[config.mk]
export PLATFORM = ihp-sg13g2
export DESIGN_NAME = softmax_max_subtract_stream
export DESIGN_NICKNAME = d
export VERILOG_FILES = /design/src/rtl/softmax_max_subtract_stream.sv
export SDC_FILE = /design/constraint.sdc
export NUM_CORES = 2
export LEC_CHECK = 0
export BUFFER_PORTS_ARGS = -buffer_cell sg13g2_buf_2
export CAP_MARGIN = 5
export CORE_ASPECT_RATIO = 1.5
export CORE_UTILIZATION = 60
export DETAILED_ROUTE_END_ITERATION = 7
export PLACE_DENSITY = 0.88
export SKIP_CTS_REPAIR_TIMING = 1
export SLEW_MARGIN = 30
export SYNTH_ARGS = -nofsm -noshare
export SYNTH_HDL_FRONTEND = slang
export SYNTH_SLANG_ARGS = --single-unit
[constraint.sdc]
create_clock -name clk -period 55.1 [get_ports clk]
set_input_delay 0 -clock clk [delete_from_list [all_inputs] [get_ports clk]]
set_output_delay 0 -clock clk [all_outputs]
set_load 0.01 [all_outputs]
[src/rtl/softmax_max_subtract_stream.sv]
// Softmax max-subtract stage: captures a score vector and its maximum, then
// streams saturated (x_i - max) one element per valid/ready beat.
module softmax_max_subtract_stream #(
    parameter int N = 64,
    parameter int W = 16
) (
    input  logic             clk,
    input  logic             rst,
    input  logic             in_valid,
    output logic             in_ready,
    input  logic [N*W-1:0]   in_data,
    input  logic [W-1:0]     in_max,
    output logic             out_valid,
    input  logic             out_ready,
    output logic [W-1:0]     out_data,
    output logic [5:0]       out_index,
    output logic             out_last,
    output logic             out_pos_clamp
);

    localparam int IW = 6;
    localparam logic [IW-1:0] LAST_IDX = IW'(N - 1);

    typedef enum logic {
        IDLE,
        STREAM
    } state_e;

    state_e               state_q, state_d;
    logic [IW-1:0]        idx_q, idx_d;
    logic [N*W-1:0]       vec_q, vec_d;
    logic [W-1:0]         max_q, max_d;

    logic [W-1:0]         elem;
    logic signed [W:0]    diff;
    logic                 pos_clamp;
    logic                 neg_sat;

    // NOTE: every signal written here gets a default first, so no path can infer a latch.
    always_comb begin
        state_d   = state_q;
        idx_d     = idx_q;
        vec_d     = vec_q;
        max_d     = max_q;
        in_ready  = (state_q == IDLE);
        out_valid = (state_q == STREAM);
        case (state_q)
            IDLE: begin
                if (in_valid) begin
                    vec_d   = in_data;
                    max_d   = in_max;
                    idx_d   = '0;
                    state_d = STREAM;
                end
            end
            STREAM: begin
                if (out_ready) begin
                    if (idx_q == LAST_IDX) begin
                        idx_d   = '0;
                        state_d = IDLE;
                    end else begin
                        idx_d = idx_q + IW'(1);
                    end
                end
            end
            default: state_d = IDLE;
        endcase
    end

    // NOTE: state uses non-blocking assignments so all registers update from pre-edge values.
    // The vector store is an ordinary register bank, so it is reset like the rest of the state.
    always_ff @(posedge clk or posedge rst) begin
        if (rst) begin
            state_q <= IDLE;
            idx_q   <= '0;
            vec_q   <= '0;
            max_q   <= '0;
        end else begin
            state_q <= state_d;
            idx_q   <= idx_d;
            vec_q   <= vec_d;
            max_q   <= max_d;
        end
    end

    // Outputs derive only from registered state; the difference is kept at W+1 bits.
    assign elem      = vec_q[int'(idx_q) * W +: W];
    assign diff      = {elem[W-1], elem} - {max_q[W-1], max_q};
    assign pos_clamp = !diff[W] && (diff != '0);
    assign neg_sat   = diff[W] && !diff[W-1];

    always_comb begin
        out_data = diff[W-1:0];
        if (pos_clamp) begin
            out_data = '0;
        end else if (neg_sat) begin
            out_data = {1'b1, {(W-1){1'b0}}};
        end
    end

    assign out_pos_clamp = pos_clamp && (state_q == STREAM);
    assign out_index     = idx_q;
    assign out_last      = (state_q == STREAM) && (idx_q == LAST_IDX);

endmodule
Yosys cells after proc, flatten, opt, wreduce, memory -nomap -nowiden
Cells that the tools add are included.
{"block": "op_classes", "addsub": 2, "n_eq_ne": 3, "n_shift": 1, "n_mux": 10, "bitwise": 1, "n_reduce_logical": 9}
{"cell": "$shiftx 1024x11->16", "n": 1}
{"cell": "$mux 16", "n": 2}
{"cell": "$mux 6", "n": 3}
{"cell": "$reduce_bool 17->1", "n": 1}
{"cell": "$sub 16x16->17", "n": 1}
{"cell": "$pmux 6 s2", "n": 1}
{"cell": "$add 6x1->6 const B", "n": 1}
{"cell": "$eq 6x6->1 const B", "n": 1}
{"cell": "$logic_and 1x1->1", "n": 4}
{"cell": "$ne 2x2->1 const B", "n": 2}
{"cell": "$reduce_and 2->1", "n": 2}
{"cell": "$mux 1", "n": 3}
{"cell": "$logic_not 1->1", "n": 2}
{"cell": "$pmux 1 s2", "n": 1}
{"cell": "$not 1->1", "n": 1}
{"block": "totals", "ff_bits": 1047, "inputBits": 1044, "output_inout_bits": 26}

Longest topological paths before layout
{"block": "logic_depth", "ltp_word": 6, "depth_mapped": 24}

Worst setup path after synthesis
OpenSTA, ideal clock, no wires.
{"block": "synth_timing", "kind": "reg-to-output", "start": "register idx_q[0] (netlist: out_index[0])", "end": "output out_data[10]", "arrival_time_ps": 2611, "path_slack_ps": 52489, "stages_incl_launch_ff": 21, "path_cell_list": "dfrbpq_1 buf_8 buf_16 buf_8 buf_8 buf_4 buf_8 buf_4 buf_4 buf_4 buf_4 mux4_1 mux4_1 mux4_1 buf_2 nand3_1 and2_1 o21ai_1 buf_4 buf_16 nor3_2"}
{"block": "synth_between", "elab_chain_cells": 6}
{"element": "start, declared", "line": "30", "source": "logic [IW-1:0] idx_q, idx_d;"}
{"element": "start signal, assigned", "line": "80", "source": "idx_q <= idx_d;"}
{"element": "$shiftx 1024x11->16 (*)", "line": "87", "source": "assign elem = vec_q[int'(idx_q) * W +: W];"}
{"element": "$sub 16x16->17 (*)", "line": "88", "source": "assign diff = {elem[W-1], elem} - {max_q[W-1], max_q};"}
{"element": "branches (longest 3 deep; another with $reduce_bool 17->1)"}
{"element": "$mux 16 (*)", "line": "94", "source": "if (pos_clamp) begin"}
{"element": "end, declared", "line": "15", "source": "output logic [W-1:0] out_data,"}
Mark *: on every way between the ends.

Worst setup path after layout
{"block": "layout_timing", "start": "register idx_q[0] (netlist: out_index[0])", "end": "output out_data[0]"}
Same word-level chain as after synthesis.

==> impl_metrics.tcl <==
set metrics [dict create \
    placed_area_um2 100000 \
    fmax_mhz 179 \
    cts_inserted_buffers 180 \
    maxSlewHeadroom_pct 68.7 \
    avgSynthCellArea_um2 26.9 \
    synth-warning-count 1 \
    cts_num_sinks 1047 \
    syn_area_um2 90200 \
    tap_cells 0 \
    syn_to_final_growth_pct 37.6 \
    sequentialPowerShare_pct 44.0 \
    tightest_slew_ps 786 \
    clock-root-buffer "buf_16" \
    drcViolationCount 0 \
    synth_comb_area_leader "multiplexers" \
    ff_latch_area_um2 51300 \
    wl_metal3_um 133000 \
    p_int_mw 1.95 \
    highest_layer "Metal5" \
    worstSetupStartpointType "register" \
    rrSetupSlack_ps 52060 \
    violations "negative hold slack, max-fanout violations" \
    synth-simple-area-share_pct 4.06 \
    fillers 3653 \
    grt_pass1_wl_um 350000 \
    portBuffers 1069 \
    combPwrFrac_pct 27.8 \
    avgRoutedWirePerCell_um 61.4 \
    power.leakage_nw 3080 \
    postSynthCellCount 3349 \
    htree_levels 5 \
    die_area_um2 179000 \
    final_util_pct 83.1 \
    synth_nets 4393 \
    clockPowerShare_pct 28.3 \
    rsz0062_at_grt "no" \
    core-area_um2 149000 \
    vias 47450 \
    setup_violations 0 \
    hold_class "in2reg" \
    wl_metal4_um 57200 \
    first_pass_iters 5 \
    path_clk_slew_ps 30 \
    cts_tree "done" \
    fin_skew_ps 15.4 \
    place_hpwl_um 206000 \
    metal2_length_um 164000 \
    place_congestion 0.695 \
    swShare_pct 27.3 \
    setup_ws_ps 49520 \
    holdWs_ps -199 \
    first_iter_violations 6592 \
    ios 1070 \
    grt_max_degree 17 \
    drv_fanout 1 \
    die_w_um 352 \
    final_common_cell "mux2_1" \
    path_class "reg2out" \
    endpoint_kind "output pin" \
    p_sw_uw 731 \
    ys_ff_latch 1047 \
    pre_cts_ws_ps 50210 \
    via_per_inst 8.21 \
    maxCapViolations 0 \
    grt_antenna_before_repair 6 \
    yosys.cell_types.count 39 \
    routed_wl_um 355000 \
    clockBufferDepth 4 \
    gr-total-overflow 0 \
    synth_mux_area_share_pct 32.5 \
    core.rowCount 125 \
    slew_viol_final 0 \
    antenna_left 0 \
    fin_crit_sh_pct 10.1 \
    arrival_ps 5580 \
    fp.dieH_um 510 \
    multi_input_area_um2 35300 \
    stdcell_area_um2 124000 \
    crit_fanout 8 \
    setup_tns_ps 0 \
    ys.flop_type "dfrbpq_1" \
    synth-xor-area-share_pct 0.467 \
    status "finished, violations left" \
    required_ps 55100 \
    synth_compound_area_share_pct 2.15 \
    drive_above_1_share_pct 22.2 \
    peakVddDrop_mv 0.905 \
    grt_usage_pct 18.0 \
    fin_nets 6822 \
    seq_area_frac_synth_pct 56.9 \
    post-route-min-period_ps 5580 \
    powerDensity_nw_per_um2 21.6 \
    hold_viol 83 \
    insertion_delay_ps 410 \
    grt_pass1_vias 37004 \
    initial_core_util_pct 60.4 \
    final_cell_mix "mux2_1 (1171), buf_2 (1069), dfrbpq_1 (1047)" \
]
-- power by group through the flow --
stage / Combinational, mW / Clock [mW] / Sequential [mW]
floorplan: 0.457 / 0 / 1.23
global placement: 0.635 / 0 / 1.17
detailed placement: 0.644 / 0 / 1.17
CTS: 0.652 / 0.718 / 1.17
global route: 0.773 / 0.770 / 1.18
finish: 0.745 / 0.759 / 1.18
-- stage by stage --
step           power [mW]  instances  hold WS, ps
5_1_grt              2.73       5782         -280
4_1_cts              2.54       4816         -329
2_1_floorplan        1.69       3349         95.6
6_report             2.68       5782         -199
3_3_place_gp         1.80       4632          168
3_5_place_dp         1.82       4632          175
-- synth_stat cells, types with 26 or more instances --
master	count	area (µm²)
a21oi_1	35	318
a221oi_1	32	464
a22oi_1	29	315
buf_1	155	1120
buf_2	33	299
buf_4	27	392
buf_8	48	1130
dfrbpq_1	1047	51300
inv_1	31	169
mux2_1	1171	21200
mux4_1	211	8040
nand2_1	73	530
nand2b_1	47	426
nand3_1	26	236
nor2_1	100	726
o21ai_1	75	680
-- layout make-up --
cell class / count / area share (%)
Timing Repair Buffer: 2520 / 23.4
Antenna cell: 2 / 0.00877
Clock buffer: 183 / 6.69
Inverter: 32 / 0.142
Multi-Input combinational cell: 1997 / 28.5
Sequential cell: 1047 / 41.3
Clock inverter: 1 / 0.00439
-- worst max-delay path: stages, from the launching register on --
cell and delay (ps):
dfrbpq_1 280, buf_1 120, buf_1 230, buf_1 250, buf_1 250, buf_1 380
buf_1 320, buf_1 300, mux4_1 250, mux2_1 140, a22oi_1 90, a21oi_1 180
o21ai_1 470, o21ai_1 130, nor2_1 150, inv_1 60, nor4_1 140, or4_1 190
nand2b_2 120, a21oi_2 90, o21ai_1 420, buf_1 350, nor3_2 120, buf_2 110
-- metal layers --
layer   up-vias  global-route usage (%)
Metal4      159                    2.21
Metal5        -                  0.0538
Metal1    18327                       -
Metal2    23972                    43.5
Metal3     4992                    27.8
-- final timing paths --
kind	startpoint	end	cells past startpoint
min in group asynchronous	rst	vec_q[189]$_DFFE_PP0P_	3
setup / recovery	out_index[0]$_DFFE_PP0P_	out_data[0]	23
max in group asynchronous	rst	vec_q[929]$_DFFE_PP0P_	13
setup reg to reg	out_valid$_DFF_PP0_	vec_q[6]$_DFFE_PP0P_	10
hold / removal	in_data[301]	vec_q[301]$_DFFE_PP0P_	2
hold reg to reg	vec_q[515]$_DFFE_PP0P_	vec_q[515]$_DFFE_PP0P_	1
-- sequential cells by signal, indices dropped and copies added, names as in the netlist --
name       flops
vec_q       1024
max_q         16
out_index      6
out_valid      1
-- logic make-up (layout without fill, tap and decap cells) --
family,after synthesis,after routing
XOR/XNOR,29,29
buffers and inverters,305,2736
AO/OA/AOI/OAI,183,183
AND/OR/NAND/NOR,403,403
multiplexers,1382,1382
other,0,2
flip-flops,1047,1047
No activity file was read; power rests on OpenSTA's default activity.
